--- src/rtl/hawk_phase_scheduler_if.sv ---
// hawk_phase_scheduler_if: button inputs, controller status and scheduler
// outputs of the HAWK phase scheduler, bundled for a single port connection.
// slave  = the scheduler itself; master = whatever drives buttons/controller.
interface hawk_phase_scheduler_if;
  logic       btn_a;
  logic       btn_b;
  logic [3:0] present_state;
  logic       clr_count;
  logic       inc_count;
  logic       ctrl_tick;
  logic       YP;
  logic       NS;
  logic       flash_done;
  logic       req_pending;
  logic       chirp;

  modport slave (
    input  btn_a, btn_b, present_state, clr_count, inc_count,
    output ctrl_tick, YP, NS, flash_done, req_pending, chirp
  );

  modport master (
    output btn_a, btn_b, present_state, clr_count, inc_count,
    input  ctrl_tick, YP, NS, flash_done, req_pending, chirp
  );
endinterface

--- src/rtl/hawk_phase_scheduler.sv ---
// hawk_phase_scheduler: tick prescaler, curb-button request arbitration,
// minimum-green enforcement and walk / flashing-clearance timing for the
// HAWK pedestrian-beacon controller.
// Optional build macro HAWK_SCHED_ACCESSIBLE_EN: long button presses extend
// the walk interval to twice WALK_TICKS and drive the audible chirp cue.
module hawk_phase_scheduler #(
  parameter int TICK_DIV         = 50000000,
  parameter int MIN_GREEN_TICKS  = 20,
  parameter int WALK_TICKS       = 7,
  parameter int FLASH_TICKS      = 10,
  parameter int LONG_PRESS_TICKS = 3
) (
  input  logic                   clk,
  input  logic                   reset,
  hawk_phase_scheduler_if.slave  bus
);

  localparam int DIV_W   = $clog2(TICK_DIV);
  localparam int GREEN_W = $clog2(MIN_GREEN_TICKS + 1);
`ifdef HAWK_SCHED_ACCESSIBLE_EN
  localparam int WALK_MAX = 2 * WALK_TICKS;
`else
  localparam int WALK_MAX = WALK_TICKS;
`endif
  localparam int WALK_W  = $clog2(WALK_MAX + 1);

  typedef enum logic [1:0] {
    S_IDLE,
    S_HOLD,
    S_GRANT,
    S_BUSY
  } sched_state_e;

  // ---------------------------------------------------------------------
  // Prescaler and controller-state decodes
  // ---------------------------------------------------------------------
  logic [DIV_W-1:0] div_cnt_q, div_cnt_d;
  logic             tick;

  assign tick      = (div_cnt_q == DIV_W'(TICK_DIV - 1));
  assign div_cnt_d = tick ? '0 : div_cnt_q + DIV_W'(1);

  logic ps_green;   // vehicle green, including out-of-range codes
  logic ps_walk;
  logic ps_flash;

  assign ps_green = (bus.present_state == 4'd0) || (bus.present_state > 4'd13);
  assign ps_walk  = (bus.present_state == 4'd8);
  assign ps_flash = (bus.present_state == 4'd9);

  // ---------------------------------------------------------------------
  // Button synchronizers and merged rising-edge press
  // ---------------------------------------------------------------------
  logic [1:0] sync_a_q, sync_b_q;
  logic       prev_a_q, prev_b_q;
  logic       press_q;

  // Two-flop synchronizers, edge history and the registered merged press.
  always_ff @(posedge clk) begin
    // NOTE: sequential state uses non-blocking assignments so every flop
    // samples pre-edge values, independent of statement order.
    if (reset) begin
      sync_a_q <= '0;
      sync_b_q <= '0;
      prev_a_q <= 1'b0;
      prev_b_q <= 1'b0;
      press_q  <= 1'b0;
    end else begin
      sync_a_q <= {sync_a_q[0], bus.btn_a};
      sync_b_q <= {sync_b_q[0], bus.btn_b};
      prev_a_q <= sync_a_q[1];
      prev_b_q <= sync_b_q[1];
      press_q  <= (sync_a_q[1] & ~prev_a_q) | (sync_b_q[1] & ~prev_b_q);
    end
  end

  // ---------------------------------------------------------------------
  // Interval counters
  // ---------------------------------------------------------------------
  logic [GREEN_W-1:0] green_cnt_q, green_cnt_d;
  logic [WALK_W-1:0]  walk_cnt_q, walk_cnt_d;
  logic [WALK_W-1:0]  walk_thr;
  logic [3:0]         flash_cnt_q, flash_cnt_d;
  logic               ns_q, ns_d;
  logic               flash_done_q, flash_done_d;
  logic               green_ok;

  assign green_ok = (green_cnt_q == GREEN_W'(MIN_GREEN_TICKS));

  // Next values of the green, walk and flash counters and their flags.
  always_comb begin
    // NOTE: every output of this block gets a default first, so no path
    // leaves a variable unassigned and no latch is inferred.
    green_cnt_d  = green_cnt_q;
    walk_cnt_d   = walk_cnt_q;
    flash_cnt_d  = flash_cnt_q;

    if (!ps_green)
      green_cnt_d = '0;
    else if (tick && !green_ok)
      green_cnt_d = green_cnt_q + GREEN_W'(1);

    if (!ps_walk)
      walk_cnt_d = '0;
    else if (tick && (walk_cnt_q != WALK_W'(WALK_MAX)))
      walk_cnt_d = walk_cnt_q + WALK_W'(1);

    // A clear in the same cycle as a tick wins.
    if (bus.clr_count || !ps_flash)
      flash_cnt_d = '0;
    else if (tick && bus.inc_count && (flash_cnt_q != 4'(FLASH_TICKS)))
      flash_cnt_d = flash_cnt_q + 4'd1;

    ns_d         = ps_walk && (walk_cnt_d >= walk_thr);
    flash_done_d = (flash_cnt_d == 4'(FLASH_TICKS));
  end

  // Prescaler, interval counters and the registered NS / flash_done flags.
  always_ff @(posedge clk) begin
    if (reset) begin
      div_cnt_q    <= '0;
      green_cnt_q  <= '0;
      walk_cnt_q   <= '0;
      flash_cnt_q  <= '0;
      ns_q         <= 1'b0;
      flash_done_q <= 1'b0;
    end else begin
      div_cnt_q    <= div_cnt_d;
      green_cnt_q  <= green_cnt_d;
      walk_cnt_q   <= walk_cnt_d;
      flash_cnt_q  <= flash_cnt_d;
      ns_q         <= ns_d;
      flash_done_q <= flash_done_d;
    end
  end

  // ---------------------------------------------------------------------
  // Request scheduler FSM
  // ---------------------------------------------------------------------
  sched_state_e state_q, state_d;
  logic         pend_q, pend_d;
  logic         yp, req_pending;

  // State and deferred-request flag registers.
  always_ff @(posedge clk) begin
    if (reset) begin
      state_q <= S_IDLE;
      pend_q  <= 1'b0;
    end else begin
      state_q <= state_d;
      pend_q  <= pend_d;
    end
  end

  // Next state and Moore outputs; presses in HOLD/GRANT are absorbed.
  always_comb begin
    state_d     = state_q;
    pend_d      = pend_q;
    yp          = 1'b0;
    req_pending = 1'b0;
    unique case (state_q)
      S_IDLE: begin
        if (press_q) state_d = S_HOLD;
      end
      S_HOLD: begin
        req_pending = 1'b1;
        if (green_ok) state_d = S_GRANT;
      end
      S_GRANT: begin
        yp          = 1'b1;
        req_pending = 1'b1;
        if (bus.present_state == 4'd1) state_d = S_BUSY;
      end
      S_BUSY: begin
        if (press_q) pend_d = 1'b1;
        if (ps_green) begin
          state_d = (pend_q || press_q) ? S_HOLD : S_IDLE;
          pend_d  = 1'b0;
        end
      end
      default: state_d = S_IDLE;
    endcase
  end

  // ---------------------------------------------------------------------
  // Accessible long-press extension
  // ---------------------------------------------------------------------
`ifdef HAWK_SCHED_ACCESSIBLE_EN
  localparam int HOLD_W = $clog2(LONG_PRESS_TICKS + 1);

  logic [HOLD_W-1:0] hold_a_q, hold_a_d, hold_b_q, hold_b_d;
  logic              long_q, long_d;
  logic              was_walk_q;
  logic              long_hit;

  // Hold counters follow the synchronized level; long latches on the tick
  // a held button first reaches the threshold while a request is in flight.
  always_comb begin
    hold_a_d = hold_a_q;
    hold_b_d = hold_b_q;
    if (!sync_a_q[1])
      hold_a_d = '0;
    else if (tick && (hold_a_q != HOLD_W'(LONG_PRESS_TICKS)))
      hold_a_d = hold_a_q + HOLD_W'(1);
    if (!sync_b_q[1])
      hold_b_d = '0;
    else if (tick && (hold_b_q != HOLD_W'(LONG_PRESS_TICKS)))
      hold_b_d = hold_b_q + HOLD_W'(1);

    long_hit = ((hold_a_d == HOLD_W'(LONG_PRESS_TICKS)) &&
                (hold_a_q != HOLD_W'(LONG_PRESS_TICKS))) ||
               ((hold_b_d == HOLD_W'(LONG_PRESS_TICKS)) &&
                (hold_b_q != HOLD_W'(LONG_PRESS_TICKS)));

    long_d = long_q;
    if (was_walk_q && !ps_walk)
      long_d = 1'b0;
    else if (long_hit && (state_q != S_IDLE))
      long_d = 1'b1;
  end

  // Hold counters, long flag and walk-exit history.
  always_ff @(posedge clk) begin
    if (reset) begin
      hold_a_q   <= '0;
      hold_b_q   <= '0;
      long_q     <= 1'b0;
      was_walk_q <= 1'b0;
    end else begin
      hold_a_q   <= hold_a_d;
      hold_b_q   <= hold_b_d;
      long_q     <= long_d;
      was_walk_q <= ps_walk;
    end
  end

  assign walk_thr  = long_q ? WALK_W'(2 * WALK_TICKS) : WALK_W'(WALK_TICKS);
  assign bus.chirp = long_q && ps_walk;
`else
  // Long-press timing is not built; the parameter is kept for a uniform
  // interface across both build variants.
  logic [31:0] unused_long_press_cfg;
  assign unused_long_press_cfg = 32'(LONG_PRESS_TICKS);

  assign walk_thr  = WALK_W'(WALK_TICKS);
  assign bus.chirp = 1'b0;
`endif

  // ---------------------------------------------------------------------
  // Outputs
  // ---------------------------------------------------------------------
  assign bus.ctrl_tick   = tick;
  assign bus.YP          = yp;
  assign bus.NS          = ns_q;
  assign bus.flash_done  = flash_done_q;
  assign bus.req_pending = req_pending;

endmodule
--- src/flat_wrapper.sv ---
// flat-port wrapper written by rule: the top's interface ports become plain ports
module hawk_phase_scheduler_flat 
#(
  parameter int TICK_DIV         = 50000000,
  parameter int MIN_GREEN_TICKS  = 20,
  parameter int WALK_TICKS       = 7,
  parameter int FLASH_TICKS      = 10,
  parameter int LONG_PRESS_TICKS = 3
)
  (clk, reset, bus_btn_a, bus_btn_b, bus_present_state, bus_clr_count, bus_inc_count, bus_ctrl_tick, bus_YP, bus_NS, bus_flash_done, bus_req_pending, bus_chirp);
  hawk_phase_scheduler_if bus_i ();
  input  logic clk;
  input  logic reset;
  input wire logic [$bits(bus_i.btn_a)-1:0] bus_btn_a;
  input wire logic [$bits(bus_i.btn_b)-1:0] bus_btn_b;
  input wire logic [$bits(bus_i.present_state)-1:0] bus_present_state;
  input wire logic [$bits(bus_i.clr_count)-1:0] bus_clr_count;
  input wire logic [$bits(bus_i.inc_count)-1:0] bus_inc_count;
  output wire logic [$bits(bus_i.ctrl_tick)-1:0] bus_ctrl_tick;
  output wire logic [$bits(bus_i.YP)-1:0] bus_YP;
  output wire logic [$bits(bus_i.NS)-1:0] bus_NS;
  output wire logic [$bits(bus_i.flash_done)-1:0] bus_flash_done;
  output wire logic [$bits(bus_i.req_pending)-1:0] bus_req_pending;
  output wire logic [$bits(bus_i.chirp)-1:0] bus_chirp;
  assign bus_i.btn_a = bus_btn_a;
  assign bus_i.btn_b = bus_btn_b;
  assign bus_i.present_state = bus_present_state;
  assign bus_i.clr_count = bus_clr_count;
  assign bus_i.inc_count = bus_inc_count;
  assign bus_ctrl_tick = bus_i.ctrl_tick;
  assign bus_YP = bus_i.YP;
  assign bus_NS = bus_i.NS;
  assign bus_flash_done = bus_i.flash_done;
  assign bus_req_pending = bus_i.req_pending;
  assign bus_chirp = bus_i.chirp;
  hawk_phase_scheduler #(.TICK_DIV(TICK_DIV), .MIN_GREEN_TICKS(MIN_GREEN_TICKS), .WALK_TICKS(WALK_TICKS), .FLASH_TICKS(FLASH_TICKS), .LONG_PRESS_TICKS(LONG_PRESS_TICKS)) u_core (.clk(clk), .reset(reset), .bus(bus_i));
endmodule
--- config.mk ---
export PLATFORM = asap7
export DESIGN_NAME = hawk_phase_scheduler_flat
export DESIGN_NICKNAME = d
export VERILOG_FILES = /design/src/rtl/hawk_phase_scheduler_if.sv /design/src/rtl/hawk_phase_scheduler.sv /design/src/flat_wrapper.sv
export SDC_FILE = /design/constraint.sdc
export NUM_CORES = 1
export LEC_CHECK = 0
export ABC_AREA = 1
export BUFFER_PORTS_ARGS = -buffer_cell BUFx3_ASAP7_75t_R
export CAP_MARGIN = 20
export CORE_MARGIN = 1
export CORE_UTILIZATION = 55
export CORNER = TC
export DETAILED_ROUTE_END_ITERATION = 12
export PLACE_DENSITY = 0.85
export SLEW_MARGIN = 25
export SYNTH_ARGS = -nofsm -noshare
export SYNTH_HDL_FRONTEND = slang
export SYNTH_SLANG_ARGS = --single-unit
--- constraint.sdc ---
# times in ps, capacitances in fF
create_clock -name clk -period 280 [get_ports clk]
set_clock_uncertainty 20 [all_clocks]
set_input_delay 42 -clock clk [delete_from_list [all_inputs] [get_ports clk]]
set_output_delay 42 -clock clk [all_outputs]
set_load 3 [all_outputs]
## After elaboration in Yosys (flattened, before gate mapping)

Cells that the tools add are included.

| storage, ports and cells | value |
|---|---|
| flip-flop bits (word level) | 50 |
| output and inout port bits | 6 |

| operators by class | value |
|---|---|
| add/sub/neg operators | 4 |
| magnitude comparators | 2 |
| eq/ne operators | 15 |
| multiplexer cells | 14 |
| bitwise operators | 6 |
| reduce and logical (&&, ||, !) cells | 18 |

Operator list:

| cell | number |
|---|---|
| adder 26 x 1 -> 26 bit (second input constant) | 1 |
| equality test 26 bit (second input constant) | 1 |
| equality test 4 bit (second input constant) | 3 |
| two-way mux 2 bit | 4 |
| two-way mux 4 bit | 2 |
| inequality test 2 x 1 -> 1 bit (second input constant) | 4 |
| one-hot mux 2 bit (4 select lines) | 1 |
| two-way mux 3 bit | 2 |
| OR reduction 2 bit | 3 |
| adder 5 x 1 -> 5 bit (second input constant) | 1 |
| equality test 5 bit (second input constant) | 1 |
| logical AND 1 bit | 5 |
| two-way mux 1 bit | 5 |
| adder 4 x 1 -> 4 bit (second input constant) | 1 |
| equality test 2 bit (second input constant) | 2 |
| equality test 4 x 1 -> 1 bit (second input constant) | 1 |
| > comparator 4 bit (second input constant) | 1 |
| zero test 4 bit | 1 |
| inequality test 4 bit (second input constant) | 1 |
| AND reduction 4 bit | 1 |
| adder 3 x 1 -> 3 bit (second input constant) | 1 |
| greater-or-equal comparator 3 bit (second input constant) | 1 |
| logical OR 1 bit | 3 |
| inequality test 3 bit (second input constant) | 1 |
| other kinds (8) | 12 |

## Depth between registers and ports, before layout

Gate-level depths: netlist of run 1.

| depth | value |
|---|---|
| depth in word-level cells | 6 |
| depth in mapped cells | 10 |
| depth with buffers taken out | 10 |

## Worst setup path after synthesis of run 1

Ideal clock, no wire load.

| timing path | value |
|---|---|
| path type | reg2reg |
| start | reg u_core.div_cnt_q[7] |
| end | reg u_core.div_cnt_q[8] |
| arrival | 253.4 ps |
| path slack | -14.5 ps |
| stages on the path, launching flop included | 11 |
| path buffers | 0 |
| clock period less this slack | 294.5 ps |
| path through | DFFHQNx1 -> NAND2x2 -> INVx2 -> NAND2x2 -> NOR2x2 -> NAND2x2 -> NOR2x2 -> NOR2x2 -> INVx6 -> AO21x1 -> AOI21x1 |

| between the ends | value |
|---|---|
| longest elaborated chain between the ends | 2 |
| elaborated cells on any way between the ends | 3 |
| those cells by class | 1 x add/sub; 1 x eq/ne; 1 x reduce/logical |

Ends and longest elaborated chain:

| element | line | source |
|---|---|---|
| start, declared | hawk_phase_scheduler.sv:37 | `logic [DIV_W-1:0] div_cnt_q, div_cnt_d;` |
| start signal, assigned | hawk_phase_scheduler.sv:128 | `div_cnt_q <= div_cnt_d;` |
| parallel branches: the longest is 2 deep, another holds adder 26 x 1 -> 26 bit | n/a |  |

Parallel ways; which one is timed is not known.
A chain may end at the register's enable or synchronous reset.

## Worst setup path in the final report of run 1

| timing path | value |
|---|---|
| start | reg u_core.div_cnt_q[24] |
| end | out bus_ctrl_tick |

| between the ends | value |
|---|---|
| longest elaborated chain between the ends | 1 |

Ends and longest elaborated chain:

| element | line | source |
|---|---|---|
| equality test 26 bit | hawk_phase_scheduler.sv:40 | `assign tick = (div_cnt_q == DIV_W'(TICK_DIV - 1));` |
| end, declared | flat_wrapper.sv:19 | `output wire logic [$bits(bus_i.ctrl_tick)-1:0] bus_ctrl_tick;` |

No other way between the ends.

==> results.yml, run 1 <==
yosys:
  synth_nets: 339
  yosysUniqueCellTypes: 33
  async_reset_ff_share_pct: 0
  yosysSeqAreaShare_pct: 35.6
  synthCells: 329
  yosys_warnings: 1
  ys_ff_latch: 50
  ys.flop_type: "DFFHQNx1"
  syn_avg_cell_area_um2: 0.125
  syn-cell-area_um2: 41.0
finish:
  post-route-cell-area_um2: 55.2
  layout.nets: 453
  final_cell_count_no_fill: 506
  area.sequential_um2: 14.6
  fin_util_pct: 76.7
  multiInputGateArea_um2: 25.1
  syn_to_final_growth_pct: 34.6
  n_antenna_cell: 0
  drive_gt1_share_pct: 47.1
  fill_cells: 289
place:
  io_buffer_count: 14
  dpl-instance-area_um2: 46.8
  routabilityCongestion: 0.537
  hpwlAfterDp_um: 517
  dp.cells: 436
clock_network:
  cts_buffers: 5
  cts_num_sinks: 50
  clk_latency_ps: 62
  cts_root_buf: "BUFx2"
  cts_tree: "done"
  cts_buffer_depth: 2
  cts_max_level: 2
  clkTransAtPathRegs_ps: 52
worst_setup_path:
  reg2reg_slack_ps: -36
  critPathRequiredTime_ps: 218
  crit_type: "flop to output pin"
  arrival_ps: 256
  crit_fanout: 2
  start_kind: "flop"
  worstSetupEndpointType: "output pin"
power:
  p_leak_nw: 60.5
  vdd_drop_max_v: 0.00251
  pwr_density_cell_nw_per_um2: 6360
global_routing:
  grt_start_max_net_pins: 18
  grt_pass1_wl_mm: 1.32
  grt_overflow: 0
  grt_pass1_vias: 2950
  grt_usage_pct: 9.09
timing:
  maxSlewHeadroom_pct: 76.1
  hold_viol: 0
  worst_slew_pin_slew_ps: 76.4
  finalCriticalPeriod_ps: 318
  period_share_pct: 113
  clock.fmax_ghz: 3.15
  worst_slack_ps: -37.5
  rsz0062_at_grt: "yes"
  setup_viol: 35
  slew_violations: 0
  tns_ps: -828
route:
  drtAntennaViolNets: 0
  drc_errors: 0
  vias_per_cell: 6.29
  drt_iter0_markers: 18
  vias: 3181
  wirelength_um: 904
  dr.pass1.iters: 2
  wl_per_cell_um: 1.79
die:
  die_x_um: 10.6
  initial_core_util_pct: 57.0
  dieHeight_um: 10.6
  dieArea_um2: 113
  core_area_um2: 71.9
  ios: 16
  row_count: 31
run:
  cap_violations: 0
outcome:
  violations: "negative setup slack"
  status: "finished, violations left"
min_path:
  hold_path.class: "input port to flop"
==> Yosys cell counts (2+ instances only) <==
library cell  count  area [µm²]
DFFHQNx1         50        14.6
INVx1            44        1.92
NOR2x1           44        3.85
NAND2x1          36        3.15
AND2x2           17        1.49
AND3x1           17        1.49
AO21x1           16        1.40
AOI21x1          13        1.52
OAI21x1          10        1.17
OA21x2            8       0.816
OR3x1             8       0.700
NOR2x2            7        1.02
NAND2x2           6       0.875
AND3x4            5        1.02
NAND3x1           5       0.802
NOR3x1            5       0.802
XOR2x2            5       0.802
AND3x2            4       0.408
INVx2             4       0.233
OR2x2             4       0.350
BUFx2             3       0.219
AND4x1            2       0.204
AND5x1            2       0.233
BUFx6f            2       0.292
INVx3             2       0.146
NAND3x2           2       0.583
OR4x1             2       0.204
==> cell usage in the layout, fill, tap and decap left out, types with 2 or more instances in the layout <==
cell type  Yosys  layout
NAND3x1        5       4
NOR2x2         7      13
OR3x1          8       8
AND3x1        17      14
NAND2x1       36      30
BUFx3          0      92
AND4x1         2       2
OR2x2          4       4
NOR2x1        44      38
INVx2          4       6
XOR2x2         5       5
OA21x2         8       8
OAI21x1       10      10
AOI21x1       13      13
AND3x4         5       8
NAND3x2        2       3
AND3x2         4       4
AND2x4         0       3
INVx3          2       5
INVx1         44      39
OR4x1          2       2
NOR3x1         5       4
BUFx2          3      12
AND2x2        17      14
BUFx6f         2      12
AO21x1        16      16
DFFHQNx1      50      50
INVx6          1       3
NAND2x2        6      12
==> layer usage <==
metal  global-route usage [%]  up-vias  wire length, µm
M7                          0        -                0
M6                          0        0                0
M5                       2.11        0               28
M4                       2.03       28               62
M3                       21.1      165              511
M2                       18.2     1723              302
M1                          -     1265                -
==> registers in the layout (all words and copies together) (netlist names), 2 cells and up <==
| name | count |
|---|---|
| u_core.div_cnt_q | 26 |
| u_core.flash_cnt_q | 4 |
| u_core.green_cnt_q | 5 |
| u_core.state_q | 2 |
| u_core.sync_a_q | 2 |
| u_core.sync_b_q | 2 |
| u_core.walk_cnt_q | 3 |
==> final timing paths <==
| kind | start | to | depth (start not counted) |
|---|---|---|---|
| setup / recovery | u_core.div_cnt_q[24] | bus_ctrl_tick | 6 |
| hold / removal | bus_btn_a | u_core.sync_a_q[0] | 4 |
| setup reg to reg | u_core.div_cnt_q[7] | u_core.div_cnt_q[15] | 11 |
| hold reg to reg | u_core.sync_a_q[1] | u_core.prev_a_q | 1 |
==> layout make-up <==
type	instances	area share [%]
inverter	51	4.63
clock buffer	5	0.661
clock inverter	3	0.555
tie	1	0.0793
timing repair buffer	112	18.9
tap	62	3.28
sequential	50	26.4
multi-input combinational	222	45.5
==> critical path: stages, from the launching register on <==
cell and delay [ps]:
DFFHQNx1 67, BUFx6f 22, AND4x1 34, AND3x4 31, NAND3x2 12, INVx2 11, BUFx6f 17
==> timing repair <==
item	in CTS	in global routing
cloned	1	0
hold buffers	6	1
setup endpoints to repair	27	36
gates resized for setup	29	16
hold endpoints to repair	9	1
pin swaps	41	30
setup buffers	38	19
==> power breakdown <==
group / switching (mW) / total [mW] / leakage (nW) / internal [mW]
Clock: 0.0779 / 0.103 / 0.725 / 0.0254
Sequential: 0.00171 / 0.214 / 11.0 / 0.212
Combinational: 0.0165 / 0.0337 / 48.8 / 0.0171
Total: 0.0961 / 0.351 / 60.5 / 0.254
==> per-stage QoR <==
step	total power, mW	hold slack (ps)	setup WS [ps]
floorplan	0.241	28.9	-12.9
global placement	0.247	28.8	0.691
detailed placement	0.247	29.7	-2.93
CTS	0.345	3.51	-41.1
global route	0.357	1.63	-47.9
finish	0.351	4.66	-37.5
==> cells by family after synthesis <==
kind of cell / Yosys count / synth area share, %
other: 1 / 0.107
xor gates and xnor gates: 6 / 2.38
and+or+nand+nor: 167 / 42.2
DFF: 50 / 35.6
buffers and inverters: 56 / 7.15
AOI/OAI and AO/OA: 49 / 12.6
(Power assumes the default switching activity.)
==> run 2, diff against run 1 <==
- SETUP_SLACK_MARGIN: default -> 20.0
==> run 2 against run 1 <==
The flow still finishes with violations (negative setup slack). Clock power is 6% lower. Sequential cell count did not move. Sequential power is essentially flat. First-iteration DRC count up 83%. Die area unchanged. Utilization shrank 2.0 points. Critical path type unchanged. Largest cell class unchanged. Largest power group unchanged.
==> results.yml, run 2 (same netlist as run 1, synthesis figures left out) <==
outcome:
  status: "finished, violations left"
  violations: "negative setup slack"
worst_setup_path:
  crit_family: "simple AND/OR/NAND/NOR gates"
  reg2reg_slack_ps: -25
  slowest_delay_ps: 71
  arrival_ps: 256
  crit_fanout: 4
  crit_chain: "NOR2x1 > AND3x4 > NAND3x1 > INVx1 > BUFx3"
  critPathRequiredTime_ps: 218
  path_buf_inv: 2
  worstSetupEndpointType: "output pin"
  critical_path.slowest_cell: "DFFHQNx1"
  start_kind: "flop"
  crit_type: "flop to output pin"
global_routing:
  gr-max-usage-layer: "M3"
  grtUsagem3_pct: 19.4
  grt_overflow: 0
  use_m4_pct: 1.89
  grt_usage_pct: 8.38
  grt_pass1_vias: 2927
  grt_start_max_net_pins: 16
  grt_pass1_wl_mm: 1.23
  use_m2_pct: 16.6
finish:
  drive_gt1_share_pct: 43.9
  largest_reg_flops: 26
  final_cell_mix: "BUFx3, DFFHQNx1, INVx1"
  final_cell_count_no_fill: 490
  syn_to_final_growth_pct: 31.1
  reg.largest.list: "u_core.div_cnt_q (26), u_core.green_cnt_q (5), u_core.flash_cnt_q (4)"
  post-route-cell-area_um2: 53.7
  final_common_cell: "BUFx3"
  fill_cells: 281
  regMostFlops: "u_core.div_cnt_q"
  layout.nets: 437
  n_antenna_cell: 0
run:
  cap_violations: 0
timing:
  finalCriticalPeriod_ps: 318
  hold_viol: 0
  slew_violations: 0
  worst_slack_ps: -37.9
  period_share_pct: 114
  clock.fmax_ghz: 3.15
  rsz0062_at_grt: "yes"
  tns_ps: -446
  hold_slack_ps: 6.78
  maxSlewHeadroom_pct: 78.8
  worst_slew_pin_slew_ps: 67.7
  setup_viol: 33
min_path:
  hold_path.class: "input port to flop"
route:
  drc_errors: 0
  wl_per_cell_um: 1.59
  vias: 3007
  wirelength_um: 777
  vias_per_cell: 6.14
  dr.pass1.iters: 4
  drt_iter0_markers: 33
  drtAntennaViolNets: 0
die:
  ios: 16
  initial_core_util_pct: 57.0
  dieArea_um2: 113
  row_count: 31
  dieHeight_um: 10.6
  die_x_um: 10.6
  core_area_um2: 71.9
clock_network:
  cts_tree: "done"
  clk_latency_ps: 58
  cts_root_buf: "BUFx2"
  cts_buffer_depth: 2
  cts_buffers: 5
  cts_max_level: 2
  cts_num_sinks: 50
  clkTransAtPathRegs_ps: 48
place:
  place_ws_ps: -5.40
  dpl-instance-area_um2: 46.6
  dp.cells: 431
  io_buffer_count: 14
  routabilityCongestion: 0.526
  hpwlAfterDp_um: 500
power:
  pwr_density_cell_nw_per_um2: 6430
  p_leak_nw: 57.7
  vdd_drop_max_v: 0.00205
==> run 2: per-layer routing <==
metal,vias to the layer above,wire length [µm]
M1,1234,-
M2,1619,272
M3,136,433
M4,18,54
M5,0,17
M6,0,0
M7,-,0
==> run 2: through the flow <==
step | total power, mW | util, %
finish | 0.346 | 74.7
detailed placement | 0.248 | 64.8
global route | 0.352 | 74.7
global placement | 0.248 | 64.8
floorplan | 0.241 | -
CTS | 0.342 | 71.2
==> run 2: layout make-up <==
class | instances | area, µm² | share of cell area, %
Tap cell | 62 | 1.81 | 3.37
Timing Repair Buffer | 96 | 9.27 | 17.3
Tie cell | 1 | 0.0437 | 0.0814
Clock inverter | 2 | 0.146 | 0.271
Multi-Input combinational cell | 222 | 24.9 | 46.3
Inverter | 51 | 2.51 | 4.67
Sequential cell | 50 | 14.6 | 27.1
Clock buffer | 6 | 0.481 | 0.896
==> run 2: path summary, 6_finish.rpt <==
check / startpoint / endpoint / depth (start not counted)
worst max-delay path: u_core.div_cnt_q[5] / bus_ctrl_tick / 5
worst max register to register: u_core.div_cnt_q[16] / u_core.div_cnt_q[24] / 8
worst min-delay path: bus_present_state[0] / u_core.flash_cnt_q[3] / 4
worst min register to register: u_core.sync_b_q[1] / u_core.prev_b_q / 1
==> run 2: power breakdown <==
group	total (mW)	switching, mW	internal (mW)
Sequential	0.214	0.00175	0.212
Combinational	0.0353	0.0166	0.0187
Clock	0.0967	0.0688	0.0279
==> run 2: timing repair <==
action                     CTS  global route
setup endpoints to repair   35            42
resized for setup           23            21
setup buffers               27            17
hold buffers                 6             0
cloned                       1             0
pin swaps                   27            24
hold endpoints to repair     9             0
==> run 2: worst reg2reg max path: stages (launching register included) <==
cell	delay, ps
DFFHQNx1	64
BUFx3	27
BUFx6f	19
OR2x6	26
OR3x1	32
OR3x1	37
NOR3x1	25
XOR2x2	33
NOR2x1	10
==> run 3, diff against run 2 <==
- clock period: 280 -> 270 ps (I/O delays scaled with it)
==> run 3 against run 2 <==
Worst hold slack got worse by 2.2 ps. The run still ends with negative setup slack unresolved. Die area did not move. Wire length rose by 6.4%. Global-route usage rose by 0.50 points. Final cell count rose by 3.3%. Sequential power rose by 3%. Non-clock buffer count rose by 16. Clock-buffer cell count rose by 1. Total power rose by 23%. Utilization rose by 3.2 points. Sequential share of layout area fell by 1.1 points. First-iteration DRC count fell by 24%.
==> results.yml, run 3 (same netlist as run 1, synthesis figures left out) <==
global_routing:
  grt_pass1_vias: 2984
  grt_overflow: 0
  grt_usage_pct: 8.88
  grt_start_max_net_pins: 17
  grt_pass1_wl_mm: 1.30
die:
  core_area_um2: 71.9
  ios: 16
  dieHeight_um: 10.6
  row_count: 31
  die_x_um: 10.6
  dieArea_um2: 113
  initial_core_util_pct: 57.0
finish:
  drive_gt1_share_pct: 47.1
  final_common_cell: "BUFx3"
  final_cell_mix: "BUFx3, DFFHQNx1, NOR2x1"
  layout.nets: 453
  regMostFlops: "u_core.div_cnt_q"
  post-route-cell-area_um2: 56.0
  n_antenna_cell: 0
  syn_to_final_growth_pct: 36.7
  reg.largest.list: "u_core.div_cnt_q (26), u_core.green_cnt_q (5), u_core.flash_cnt_q (4)"
  fill_cells: 286
  largest_reg_flops: 26
route:
  wl_m3_um: 460
  dr.pass1.iters: 3
  vias_per_cell: 6.07
  m4WireLength_um: 46
  wirelength_um: 827
  wl_m2_um: 301
  drc_errors: 0
  drtAntennaViolNets: 0
  drt_iter0_markers: 25
  wl_per_cell_um: 1.63
  vias: 3069
worst_setup_path:
  crit_fanout: 3
  reg2reg_slack_ps: -38
  critPathRequiredTime_ps: 210
  rr_startpoint: "u_core.div_cnt_q[5]"
  worstSetupEndpointType: "output pin"
  rr_endpoint: "u_core.div_cnt_q[23]"
  crit_path_end: "bus_ctrl_tick"
  startpoint: "u_core.div_cnt_q[5]"
  worst_r2r_path_depth: 9
  arrival_ps: 260
  crit_type: "flop to output pin"
  start_kind: "flop"
timing:
  maxSlewHeadroom_pct: 82.0
  finalCriticalPeriod_ps: 321
  slew_violations: 0
  period_share_pct: 119
  worst_slew_pin_slew_ps: 57.4
  rsz0062_at_grt: "yes"
  worst_slack_ps: -50.8
  hold_viol: 0
  clock.fmax_ghz: 3.12
  setup_viol: 40
power:
  p_seq_share_pct: 52.0
  internal-power_mw: 0.332
  power_mw: 0.425
  combPwrFrac_pct: 8.4
  pwr_density_cell_nw_per_um2: 7600
  power_frac_clock_pct: 39.6
  switching_share_pct: 21.9
  switchingPower_mw: 0.0930
  vdd_drop_max_v: 0.00306
  p_leak_nw: 62.4
clock_network:
  cts_root_buf: "BUFx2"
  cts_tree: "done"
  cts_buffer_depth: 2
  clk_latency_ps: 59
  cts_num_sinks: 50
  cts_max_level: 2
  clkTransAtPathRegs_ps: 50
  cts_buffers: 5
min_path:
  hold_path.class: "input port to flop"
outcome:
  status: "finished, violations left"
  violations: "negative setup slack"
place:
  routabilityCongestion: 0.534
  dpl-instance-area_um2: 48.7
  hpwlAfterDp_um: 534
  io_buffer_count: 14
run:
  cap_violations: 0
run 3: cell count changes in the layout (fill, tap and decap cells not counted), sizes merged:
cell  before  now
BUF      102  119
INV       53   52
run 3: stage by stage:
step	util [%]	worst slack, ps	setup TNS, ps	hold slack, ps	std cells
after floorplan	-	-22.0	-303	27.6	329
after global placement	67.8	-8.22	-44.9	28.9	455
after detailed placement	67.8	-13.4	-133	29.6	455
after CTS	75.2	-47.1	-644	3.07	493
after global routing	77.9	-61.1	-1324	3.92	506
final	77.9	-50.8	-1017	4.53	506
run 3: how the worst min path moves through the flow:
stage	start	endpoint	slack, ps	depth (start not counted)
floorplan	bus_btn_a	u_core.sync_a_q[0]	28	1
global placement	u_core.sync_b_q[0]	u_core.sync_b_q[1]	29	1
detailed placement	u_core.sync_b_q[0]	u_core.sync_b_q[1]	30	1
CTS	bus_btn_a	u_core.sync_a_q[0]	3	4
global route	bus_present_state[0]	u_core.flash_cnt_q[3]	4	4
finish	reset	u_core.pend_q	5	4
run 3: timing repair:
| action | in CTS | in global routing |
|---|---|---|
| setup buffers | 23 | 11 |
| pin swaps | 25 | 25 |
| cloned | 1 | 0 |
| hold buffers | 6 | 2 |
| gates resized for setup | 35 | 15 |
| endpoints found under the setup margin | 41 | 43 |
| endpoints found under the hold margin | 10 | 2 |
run 3: area by class of cell:
type | count | area [µm²] | area share [%]
Inverter | 51 | 2.54 | 4.53
Tap cell | 62 | 1.81 | 3.23
Clock inverter | 1 | 0.0729 | 0.130
Multi-Input combinational cell | 222 | 24.9 | 44.5
Sequential cell | 50 | 14.6 | 26.1
Timing Repair Buffer | 112 | 10.8 | 19.2
Tie cell | 1 | 0.0437 | 0.0781
Clock buffer | 7 | 1.24 | 2.21
run 3: metal layers:
metal | GRT usage [%] | vias up | share of wire, %
M7 | 0 | - | 0
M6 | 0 | 0 | 0
M3 | 20.3 | 127 | 56
M4 | 1.67 | 21 | 5.6
M1 | - | 1267 | -
M2 | 18.4 | 1654 | 36
M5 | 2.19 | 0 | 2.3
run 3: power groups by stage:
| stage | logic, mW | registers [mW] | clock network [mW] |
|---|---|---|---|
| 5_1_grt | 0.0369 | 0.222 | 0.176 |
| 4_1_cts | 0.0328 | 0.221 | 0.170 |
| 2_1_floorplan | 0.0183 | 0.232 | 0 |
| 6_report | 0.0355 | 0.221 | 0.168 |
| 3_3_place_gp | 0.0268 | 0.232 | 0 |
| 3_5_place_dp | 0.0271 | 0.232 | 0 |
run 3: worst max-delay path, cell delays in order (launching register included):
cell and delay [ps]:
DFFHQNx1 72, NOR2x1 24, AND3x4 33, BUFx4f 21, NAND3x2 18, INVx2 12
BUFx6f 19
